`src/rtl/pc_fetch_stage_pkg.sv`:
```
// Shared types for the PC fetch stage: FSM encoding, machine word type and
// default halt/reset constants.
package pc_fetch_stage_pkg;

    typedef logic [31:0] word_t;

    typedef enum logic [1:0] {
        ST_BOOT = 2'd0,
        ST_RUN  = 2'd1,
        ST_HALT = 2'd2
    } fetch_state_e;

    localparam word_t DEFAULT_HALT_INSTR = 32'hFFFF_FFFF;
    localparam word_t DEFAULT_RESET_PC   = 32'h0000_0000;

endpackage

```
`src/rtl/pc_fetch_stage_ifid_latch.sv`:
```
// IF/ID pipeline latch: instruction word, its next-PC and a valid flag,
// with load, hold and bubble controls (bubble wins over load).
module ifid_latch
    import pc_fetch_stage_pkg::*;
(
    input  logic        clk,
    input  logic        rst,
    input  logic        i_load,
    input  logic        i_bubble,
    input  logic [31:0] i_instr,
    input  logic [31:0] i_npc,
    output logic [31:0] o_instr,
    output logic [31:0] o_npc,
    output logic        o_valid
);

    word_t r_instr;
    word_t r_npc;
    logic  r_valid;

    // A bubble keeps the old instruction/npc and only clears valid.
    always_ff @(posedge clk or posedge rst) begin
        if (rst) begin
            r_instr <= 32'h0000_0000;
            r_npc   <= 32'h0000_0000;
            r_valid <= 1'b0;
        end else if (i_bubble) begin
            r_valid <= 1'b0;
        end else if (i_load) begin
            r_instr <= i_instr;
            r_npc   <= i_npc;
            r_valid <= 1'b1;
        end else begin
            r_valid <= r_valid;
        end
    end

    assign o_instr = r_instr;
    assign o_npc   = r_npc;
    assign o_valid = r_valid;

endmodule

```
`src/rtl/pc_fetch_stage.sv`:
```
// Fetch stage: PC register, BOOT/RUN/HALT control FSM and IF/ID latch.
// Define FETCH_PERF_CNT_EN to build the fetch/stall performance counters.
module pc_fetch_stage
    import pc_fetch_stage_pkg::*;
#(
    parameter logic [31:0] RESET_PC   = DEFAULT_RESET_PC,
    parameter logic [31:0] HALT_INSTR = DEFAULT_HALT_INSTR
) (
    input  logic        clk,
    input  logic        rst,
    input  logic        stall,
    input  logic        br_taken,
    input  logic [31:0] br_target,
    output logic [31:0] pc_out,
    input  logic [31:0] pc_incr,
    output logic [31:0] imem_addr,
    input  logic [31:0] imem_data,
    output logic [31:0] ifid_instr,
    output logic [31:0] ifid_npc,
    output logic        ifid_valid,
    output logic        halted,
    output logic [31:0] fetch_cnt,
    output logic [31:0] stall_cnt
);

    fetch_state_e r_state;
    fetch_state_e w_state_nxt;
    word_t        r_pc;
    word_t        w_pc_nxt;
    logic         r_halted;
    logic         w_load;
    logic         w_bubble;

    // State, PC and halted flag registers.
    always_ff @(posedge clk or posedge rst) begin
        if (rst) begin
            r_state  <= ST_BOOT;
            r_pc     <= RESET_PC;
            r_halted <= 1'b0;
        end else begin
            r_state  <= w_state_nxt;
            r_pc     <= w_pc_nxt;
            r_halted <= (w_state_nxt == ST_HALT);
        end
    end

    // Next-state/next-PC: redirect beats stall beats halt detect beats fetch.
    always_comb begin
        w_state_nxt = r_state;
        w_pc_nxt    = r_pc;
        w_load      = 1'b0;
        w_bubble    = 1'b0;
        case (r_state)
            ST_BOOT: begin
                w_state_nxt = ST_RUN;
            end
            ST_RUN: begin
                if (br_taken) begin
                    w_pc_nxt = br_target;
                    w_bubble = 1'b1;
                end else if (stall) begin
                    w_pc_nxt = r_pc;
                end else if (imem_data == HALT_INSTR) begin
                    w_load      = 1'b1;
                    w_state_nxt = ST_HALT;
                end else begin
                    w_pc_nxt = pc_incr;
                    w_load   = 1'b1;
                end
            end
            ST_HALT: begin
                if (br_taken) begin
                    w_pc_nxt    = br_target;
                    w_bubble    = 1'b1;
                    w_state_nxt = ST_RUN;
                end else begin
                    w_bubble = 1'b1;
                end
            end
            default: begin
                w_state_nxt = ST_BOOT;
                w_pc_nxt    = RESET_PC;
            end
        endcase
    end

    ifid_latch u_ifid_latch (
        .clk      (clk),
        .rst      (rst),
        .i_load   (w_load),
        .i_bubble (w_bubble),
        .i_instr  (imem_data),
        .i_npc    (pc_incr),
        .o_instr  (ifid_instr),
        .o_npc    (ifid_npc),
        .o_valid  (ifid_valid)
    );

`ifdef FETCH_PERF_CNT_EN
    word_t r_fetch_cnt;
    word_t r_stall_cnt;
    logic  w_stall_cnt_en;

    assign w_stall_cnt_en = (r_state == ST_RUN) && stall && !br_taken;

    // Free-running wrap-around performance counters.
    always_ff @(posedge clk or posedge rst) begin
        if (rst) begin
            r_fetch_cnt <= 32'h0000_0000;
            r_stall_cnt <= 32'h0000_0000;
        end else begin
            r_fetch_cnt <= w_load ? (r_fetch_cnt + 32'd1) : r_fetch_cnt;
            r_stall_cnt <= w_stall_cnt_en ? (r_stall_cnt + 32'd1) : r_stall_cnt;
        end
    end

    assign fetch_cnt = r_fetch_cnt;
    assign stall_cnt = r_stall_cnt;
`else
    assign fetch_cnt = 32'h0000_0000;
    assign stall_cnt = 32'h0000_0000;
`endif

    assign pc_out    = r_pc;
    assign imem_addr = r_pc;
    assign halted    = r_halted;

endmodule

```
`config.mk`:
```
export PLATFORM = asap7
export DESIGN_NAME = pc_fetch_stage
export DESIGN_NICKNAME = d
export VERILOG_FILES = /design/src/rtl/pc_fetch_stage_pkg.sv /design/src/rtl/pc_fetch_stage_ifid_latch.sv /design/src/rtl/pc_fetch_stage.sv
export SDC_FILE = /design/constraint.sdc
export NUM_CORES = 1
export LEC_CHECK = 0
export BUFFER_PORTS_ARGS = -buffer_cell BUFx4_ASAP7_75t_R
export CORE_ASPECT_RATIO = 0.5
export CORE_UTILIZATION = 45
export CORNER = BC
export CTS_CLUSTER_DIAMETER = 15
export DETAILED_ROUTE_END_ITERATION = 8
export PLACE_DENSITY = 0.75
export SLEW_MARGIN = 20
export SYNTH_ARGS = -nofsm -noshare
export SYNTH_HDL_FRONTEND = slang
export SYNTH_HIERARCHICAL = 1
export SYNTH_MINIMUM_KEEP_SIZE = 0
export SYNTH_SLANG_ARGS = --single-unit
```
`constraint.sdc`:
```
# times in ps, capacitances in fF
create_clock -name clk -period 230 [get_ports clk]
set_input_delay 0 -clock clk [delete_from_list [all_inputs] [get_ports clk]]
set_output_delay 0 -clock clk [all_outputs]
set_load 2 [all_outputs]
```
---- Yosys cells after proc, flatten, opt, wreduce, memory -nomap -nowiden ----
Index checks and enable logic that the tools add are counted.
W data, S select, Z words.
storage, ports and cells
  register bits ........................... 100
  bits of input ports ..................... 100
  output and inout bits ................... 194
  word-level logic and storage cells ...... 36
cells by class
  equality and inequality tests ........... 7
  multiplexer cells ....................... 17
  bitwise logic cells ..................... 2
  reductions and logical operators ........ 4
operators by type and width
  cell                    count
  $mux W32                4
  $pmux W32 S3            1
  $eq A32 B32 Y1 const B  1
  $mux W2                 4
  $mux W1                 6
  $ne A3 B3 Y1 const B    2
  $pmux W2 S3             1
  $eq A2 B2 Y1 const B    2
  $reduce_and A4 Y1       1
  $eq A2 B1 Y1 const B    1
  $logic_not A2 Y1        1
  $ne A2 B2 Y1 const B    1
  $not A1 Y1              2
  $pmux W1 S2             1
  $reduce_and A2 Y1       1
  $reduce_bool A2 Y1      1

---- Depth between registers and ports, before layout ----
Gate-level depths: netlist of run 1.
  depth after elaboration ................. 6
  mapped depth ............................ 9
  mapped depth without buffers ............ 6

---- Hierarchy ----
The synthesis of run 1 kept the hierarchy.
by module, submodules not included
  module          instances  cells an instance  area an instance (sq um)  seq. area each (sq um)
  pc_fetch_stage  1          420                49.441                    12.889
  ifid_latch      1          283                42.996                    24.640

---- Worst setup path after synthesis of run 1 ----
OpenSTA, ideal clock, no wires.
  path kind ............................... flip-flop to flip-flop
  from .................................... reg, netlist name halted
  to ...................................... reg u_ifid_latch.r_instr[0], in the netlist u_ifid_latch/o_instr[0]
  library setup time ...................... 14.7 ps
  arrival time ............................ 193.5 ps
  data required time ...................... 215.3 ps
  path slack .............................. 21.9 ps
  stages on the path, launching flop included .. 10
  buffers on the path ..................... 3
  clock period less this slack ............ 208.1 ps
  cell sequence ........................... DFFASRHQNx1 BUFx4f INVx3 AND2x2 BUFx2 AO21x1 INVx2 AND2x4 BUFx6f OA21x2
RTL lines
  element               line                             RTL
  to (signal assigned)  pc_fetch_stage_ifid_latch.sv:30  r_instr <= i_instr;
  to (decl)             pc_fetch_stage_ifid_latch.sv:17  word_t r_instr;

---- Final worst setup path of run 1 ----
  from .................................... reg r_state[0]
  to ...................................... reg r_pc[14], in the netlist imem_addr[14]
between the ends
  cells in the longest elaborated chain, start to end .. 3
  elaborated cells between the ends (all ways) .. 9
  those cells by class .................... eq/ne: 5; mux: 1; bitwise: 1; reduce/logical: 2
ends and longest elaborated chain
  element                                               line                  RTL
  from (decl)                                           pc_fetch_stage.sv:26  fetch_state_e r_state;
  from (signal assigned)                                pc_fetch_stage.sv:41  r_state <= w_state_nxt;
  $eq A2 B1 Y1, or another cell as far along            pc_fetch_stage.sv:53  case (r_state)
  $ne A3 B3 Y1 (no line), or another cell as far along  n/a
  $reduce_and A4 Y1 (no line)                           n/a
  to (signal assigned)                                  pc_fetch_stage.sv:42  r_pc <= w_pc_nxt;
  to (decl)                                             pc_fetch_stage.sv:28  word_t r_pc;
Parallel ways exist; a longest one is shown, timed or not.
A chain may end at the register's enable or synchronous reset.

==> run_results.csv, run 1 <==
group,metric,value,unit
setup_path,path_class,"flop to flop",
timing,hold_viol,0,
setup_path,endpoint_kind,"flop",
place,dpl.hpwl,1850,um
timing,fmax,4340,MHz
outcome,failed_checks,"negative setup slack",
job,maxCapViolCount,0,
layout,syn_to_final_growth,36.5,%
synthesis,avgSynthCellArea,0.131,um^2
layout,insertedDiodeCount,0,
drt,drt-initial-drc-count,256,
global_routing,grt_use_total,11.9,%
layout,stdcell_area,126,um^2
timing,finalCriticalPeriod,230,ps
pwr,ir_drop,0.00467,V
floorplan,core_area,202,um^2
timing,grt_setup_unrepaired,"false",
synthesis,synth_warnings,33,
place,place.gp.congestion,0.565,
global_routing,grt_pass1_wl,4150,um
floorplan,die_area,270,um^2
floorplan,die_x,22.3,um
layout,final_util,62.5,%
setup_path,r2r-start,"r_state[0]$_DFF_PP0_",
floorplan,pin_count,294,
floorplan,die_h,12.1,um
setup_path,cp-start-kind,"flop",
setup_path,crit_start,"r_state[0]$_DFF_PP0_",
clock_network,clockBufferDepth,2,
floorplan,rows,37,
drt,drt_wl_total,2690,um
timing,period_share,100,%
drt,wl_per_cell,2.28,um
floorplan,start_util,45.8,%
place,place_area,114,um^2
layout,mostFrequentLayoutCells,"238 x BUFx4, 135 x BUFx2, 99 x INVx1, 99 x DFFASRHQNx1, 99 x TIEHIx1",
timing,worstMarginPinSlew,126,ps
clock_network,root_buffer,"BUFx4",
clock_network,postCtsSetupRepairBufs,0,
clock_network,insertion_delay,50,ps
synthesis,synth_cells,703,
global_routing,grt_start_max_net_pins,65,
drt,first_pass_iters,4,
layout,fin_nets,1205,
global_routing,grt_overflow_total,0,
setup_path,critPathRequiredTime,269,ps
clock_network,cts_tree,"built",
pwr,power_density,15100,nW/um^2
outcome,status,"finished, violations left",
drt,drcViolationCount,0,
hold_path,min-delay-start,"imem_data[19]",
clock_network,cts_buffers,9,
synthesis,ys_seq_elements,99,
drt,ant_nets,0,
layout,layout-drive-gt1-share,50.8,%
setup_path,crit_path_max_fanout,36,
timing,final-setup-viol-count,1,
setup_path,arrival,269,ps
clock_network,cts.htree.levels,3,
clock_network,clock_sinks,99,
hold_path,min_path_type,"input pin to flop",
synthesis,synth_cell_types,34,
place,io_buffers,229,
drt,via_count,8331,
pwr,leakagePower,66.0,nW
drt,vias_per_cell,7.04,
layout,layout_commonest_cell,"BUFx4",
timing,finalMaxSlewViolations,0,
synthesis,yosysSeqAreaShare,40.6,%
clock_network,cts.clk_slew.worst_paths,27,ps
timing,maxSlewHeadroom,60.6,%
global_routing,first_global_vias,7984,
synthesis,syn_area,92.4,um^2
timing,clock_skew,2.95,ps
timing,fin_ws,-0.183,ps
==> final timing paths <==
path	endpoint	slack, ps	cells past startpoint
setup / recovery	imem_addr[14]$_DFFE_PP0P_	-0.2	6
hold / removal	u_ifid_latch/o_instr[19]$_DFFE_PP0P_	2	5
setup reg to reg	imem_addr[14]$_DFFE_PP0P_	-0.2	6
max in group asynchronous	imem_addr[27]$_DFFE_PP0P_	154	5
hold reg to reg	u_ifid_latch/o_npc[30]$_DFFE_PP0P_	50	2
min in group asynchronous	u_ifid_latch/o_npc[10]$_DFFE_PP0P_	3	4
==> synth_stat cells, drive strengths merged <==
master | instances | area [um^2]
AOI21 | 1 | 0.117
DFFASRHQN | 99 | 37.5
OR2 | 2 | 0.175
OA211 | 32 | 3.73
AO221 | 32 | 4.96
NAND2 | 32 | 2.80
AND2 | 5 | 0.496
OA22 | 32 | 4.67
AND4 | 37 | 3.79
OR3 | 96 | 8.43
TIELO | 1 | 0.0437
TIEHI | 2 | 0.0875
AND5 | 4 | 0.467
OAI21 | 1 | 0.117
BUF | 150 | 12.9
OA21 | 66 | 6.74
AO32 | 1 | 0.117
AND3 | 2 | 0.190
NAND3 | 1 | 0.160
AO21 | 2 | 0.175
INV | 105 | 4.74
==> kinds of logic (layout without fill, tap and decap cells) <==
kind of cell,Yosys count,in the layout,share of synthesized area [%]
buf+inv,255,502,19.1
simple gates,179,179,17.9
compound gates,167,167,22.3
flops,99,99,40.6
other cells,3,163,0.142
==> final cells by class <==
type | instances | area (um^2)
tie cells | 163 | 7.13
repair buffers | 381 | 35.2
fillers | 1004 | 75.6
clock buffers | 9 | 0.919
clock inverters | 7 | 1.33
multi-input cells | 346 | 37.1
flip-flops and latches | 99 | 37.5
inverters | 105 | 4.75
well taps | 74 | 2.16
==> registers in the layout, summed over array words and instances (netlist names) <==
| register | cells |
|---|---|
| halted | 1 |
| imem_addr | 32 |
| r_state | 1 |
| u_ifid_latch/o_instr | 32 |
| u_ifid_latch/o_npc | 32 |
| u_ifid_latch/o_valid | 1 |
==> power breakdown <==
group / leakage [nW] / total (mW) / internal (mW) / switching (mW)
Sequential: 11.9 / 0.719 / 0.679 / 0.0406
Clock: 1.23 / 0.372 / 0.119 / 0.253
Combinational: 52.8 / 0.807 / 0.455 / 0.352
Total: 66.0 / 1.90 / 1.25 / 0.646
==> layer usage <==
layer,wire (um),share of wire (%),GRT usage [%]
M7,0,0,0
M6,0,0,0
M5,203,7.5,5.19
M4,348,13,5.28
M3,1280,47,23.4
M2,863,32,24.7
==> critical path, cell delays in order, from the launching register on <==
cell and delay, ps:
DFFASRHQNx1 53, INVx2 13, AND3x2 31, BUFx6f 22, AO221x2 38, OA22x2 17, OA211x2 19
==> repair_timing <==
action / in CTS / in global routing
resized for setup: 0 / 1
hold endpoints to repair: 115 / 0
hold buffers: 135 / 0
setup endpoints to repair: 0 / 1
==> per-stage QoR <==
stage / total power, mW / hold slack (ps) / cells / setup TNS (ps) / setup slack, ps
floorplan: 1.22 / 12.0 / 863 / 0 / 21.9
global placement: 1.48 / 32.5 / 1033 / 0 / 17.2
detailed placement: 1.49 / 32.6 / 1033 / 0 / 12.6
CTS: 1.90 / 1.80 / 1184 / 0 / 9.42
global route: 1.96 / 0.0334 / 1184 / 0 / 3.96
finish: 1.90 / 2.48 / 1184 / -0.183 / -0.183
(Power assumes the default switching activity.)
==> inputs of run 2 (changes only) <==
--- a/config.mk
+++ b/config.mk
@@ -7,11 +7,13 @@
 export LEC_CHECK = 0
 export BUFFER_PORTS_ARGS = -buffer_cell BUFx4_ASAP7_75t_R
 export CORE_ASPECT_RATIO = 0.5
+export CORE_MARGIN = 2.5
 export CORE_UTILIZATION = 45
 export CORNER = BC
 export CTS_CLUSTER_DIAMETER = 15
 export DETAILED_ROUTE_END_ITERATION = 8
 export PLACE_DENSITY = 0.75
+export SETUP_SLACK_MARGIN = 30.0
 export SLEW_MARGIN = 20
 export SYNTH_ARGS = -nofsm -noshare
 export SYNTH_HDL_FRONTEND = slang
==> run 2 against run 1 <==
The flow now finishes without violations. Critical path type unchanged. Largest cell class is now non-clock buffers. Via count is 3.8% higher. Flip-flop and latch count unchanged. Critical endpoint is now imem_addr[23]$_DFFE_PP0P_. Clock power decreased by 2%.
==> run_results.csv, run 2 (same netlist as run 1, synthesis figures left out) <==
group,metric,value,unit
setup_path,arrival,249,ps
drt,wl_m2,873,um
setup_path,cp-start-kind,"flop",
drt,first_pass_iters,4,
timing,maxSlewHeadroom,57.1,%
place,place.gp.congestion,0.575,
place,dp_slack,7.52,ps
place,dp.cells,1034,
pwr,power_density,14800,nW/um^2
global_routing,grtUsagem3,19.3,%
global_routing,grt.m4_usage,4.70,%
layout,mostFrequentLayoutCells,"239 x BUFx4, 138 x BUFx2, 99 x INVx1, 99 x DFFASRHQNx1, 99 x TIEHIx1",
drt,via_count,8644,
timing,whs,5.02,ps
layout,stdcell_area,130,um^2
layout,multi_input_area,37.8,um^2
drt,ant_nets,0,
layout,num-fill-cells,950,
hold_path,min_path_type,"input pin to flop",
clock_network,clockBufferDepth,2,
layout,final-seq-area,37.5,um^2
setup_path,crit_chain,"BUFx3 > AND3x4 > BUFx3 > OR2x6 > OA22x2 > OA211x2",
setup_path,cp_slowest_cell,"DFFASRHQNx1",
job,maxCapViolCount,0,
drt,vias_per_cell,7.14,
drt,route.m4.wl,486,um
global_routing,first_global_vias,8081,
timing,final-setup-viol-count,0,
timing,fmax,4920,MHz
clock_network,insertion_delay,50,ps
global_routing,grt_use_m2,16.8,%
drt,m3_length,1540,um
setup_path,crit_family,"compound AO/OA/AOI/OAI gates",
drt,drt_wl_total,3250,um
global_routing,busiest_layer,"M3",
clock_network,cts.clk_slew.worst_paths,23,ps
layout,fin_nets,1233,
layout,final_util,66.5,%
layout,final_cells,1210,
layout,layout_commonest_cell,"BUFx4",
global_routing,grt_use_total,9.50,%
timing,fin_tns_setup,0,ps
outcome,status,"finished, final reports clean",
setup_path,critPathRequiredTime,276,ps
timing,period_share,88.3,%
pwr,power,1.93,mW
drt,wl_per_cell,2.69,um
floorplan,die_x,25.3,um
setup_path,endpoint_kind,"flop",
clock_network,cts_tree,"built",
clock_network,root_buffer,"BUFx4",
timing,finalCriticalPeriod,203,ps
setup_path,worst_path_most_repeated_cell,"BUFx3",
floorplan,rows,36,
timing,fin_ws,26.9,ps
clock_network,clock_sinks,99,
floorplan,core_area,196,um^2
global_routing,grt_overflow_total,0,
pwr,leakagePower,72.1,nW
layout,layout-drive-gt1-share,52.1,%
setup_path,crit_path_max_fanout,32,
floorplan,die_area,382,um^2
pwr,ir_drop,0.00542,V
drt,drt-initial-drc-count,281,
layout,insertedDiodeCount,0,
setup_path,path_class,"flop to flop",
place,dpl.hpwl,2320,um
global_routing,grt_start_max_net_pins,65,
timing,clock_skew,3.66,ps
place,io_buffers,229,
timing,hold_viol,0,
layout,syn_to_final_growth,41.1,%
timing,finalMaxSlewViolations,0,
drt,drcViolationCount,0,
setup_path,crit_path_max_incr_delay,46,ps
floorplan,start_util,47.1,%
clock_network,cts_buffers,9,
floorplan,die_h,15.1,um
timing,grt_setup_unrepaired,"true",
timing,worstMarginPinSlew,137,ps
clock_network,cts.htree.levels,3,
place,place_area,114,um^2
floorplan,pin_count,294,
setup_path,cp_num_buf_inv,2,
global_routing,grt_pass1_wl,4590,um
==> run 2: worst register-to-register path: stages (launching register included) <==
cell and delay (ps):
DFFASRHQNx1 46, BUFx3 18, AND3x4 25, BUFx3 18
OR2x6 27, OA22x2 39, OA211x2 26
==> run 2: area by class of cell <==
type,count,share of cell area [%]
clock buffers,11,0.894
clock inverters,5,0.335
inverters,105,3.72
multi-input cells,348,29.0
flip-flops and latches,99,28.8
well taps,72,1.61
tie cells,163,5.47
repair buffers,407,30.2
==> run 2: repair_timing <==
action                     in CTS  in global routing
setup endpoints to repair      83                 96
setup buffers                   6                  8
hold endpoints to repair      166                  0
pin swaps                       1                  4
hold buffers                  137                  0
gates resized for setup        16                 30
cloned                          1                  8
==> run 2: where the power goes <==
part | total, mW | internal (mW) | leakage (nW) | switching [mW]
logic | 0.842 | 0.473 | 59.0 | 0.369
registers | 0.720 | 0.679 | 11.9 | 0.0413
clock network | 0.366 | 0.133 | 1.21 | 0.232
total | 1.93 | 1.29 | 72.1 | 0.642
==> run 2: final timing paths <==
kind | to | cells past startpoint | start | slack, ps
max | imem_addr[23]$_DFFE_PP0P_ | 6 | halted$_DFF_PP0_ | 27
min in group asynchronous | u_ifid_latch/o_npc[10]$_DFFE_PP0P_ | 6 | rst | 5
max reg2reg | imem_addr[23]$_DFFE_PP0P_ | 6 | halted$_DFF_PP0_ | 27
min | u_ifid_latch/o_npc[19]$_DFFE_PP0P_ | 5 | pc_incr[19] | 5
max in group asynchronous | u_ifid_latch/o_npc[3]$_DFFE_PP0P_ | 6 | rst | 174
min reg2reg | u_ifid_latch/o_instr[5]$_DFFE_PP0P_ | 2 | u_ifid_latch/o_instr[5]$_DFFE_PP0P_ | 49
==> run 2: layer usage <==
layer | vias to the layer above | part of all wire, %
M4 | 270 | 15
M1 | 3035 | -
M6 | 0 | 0
M7 | - | 0
M3 | 898 | 47
M2 | 4439 | 27
M5 | 2 | 11
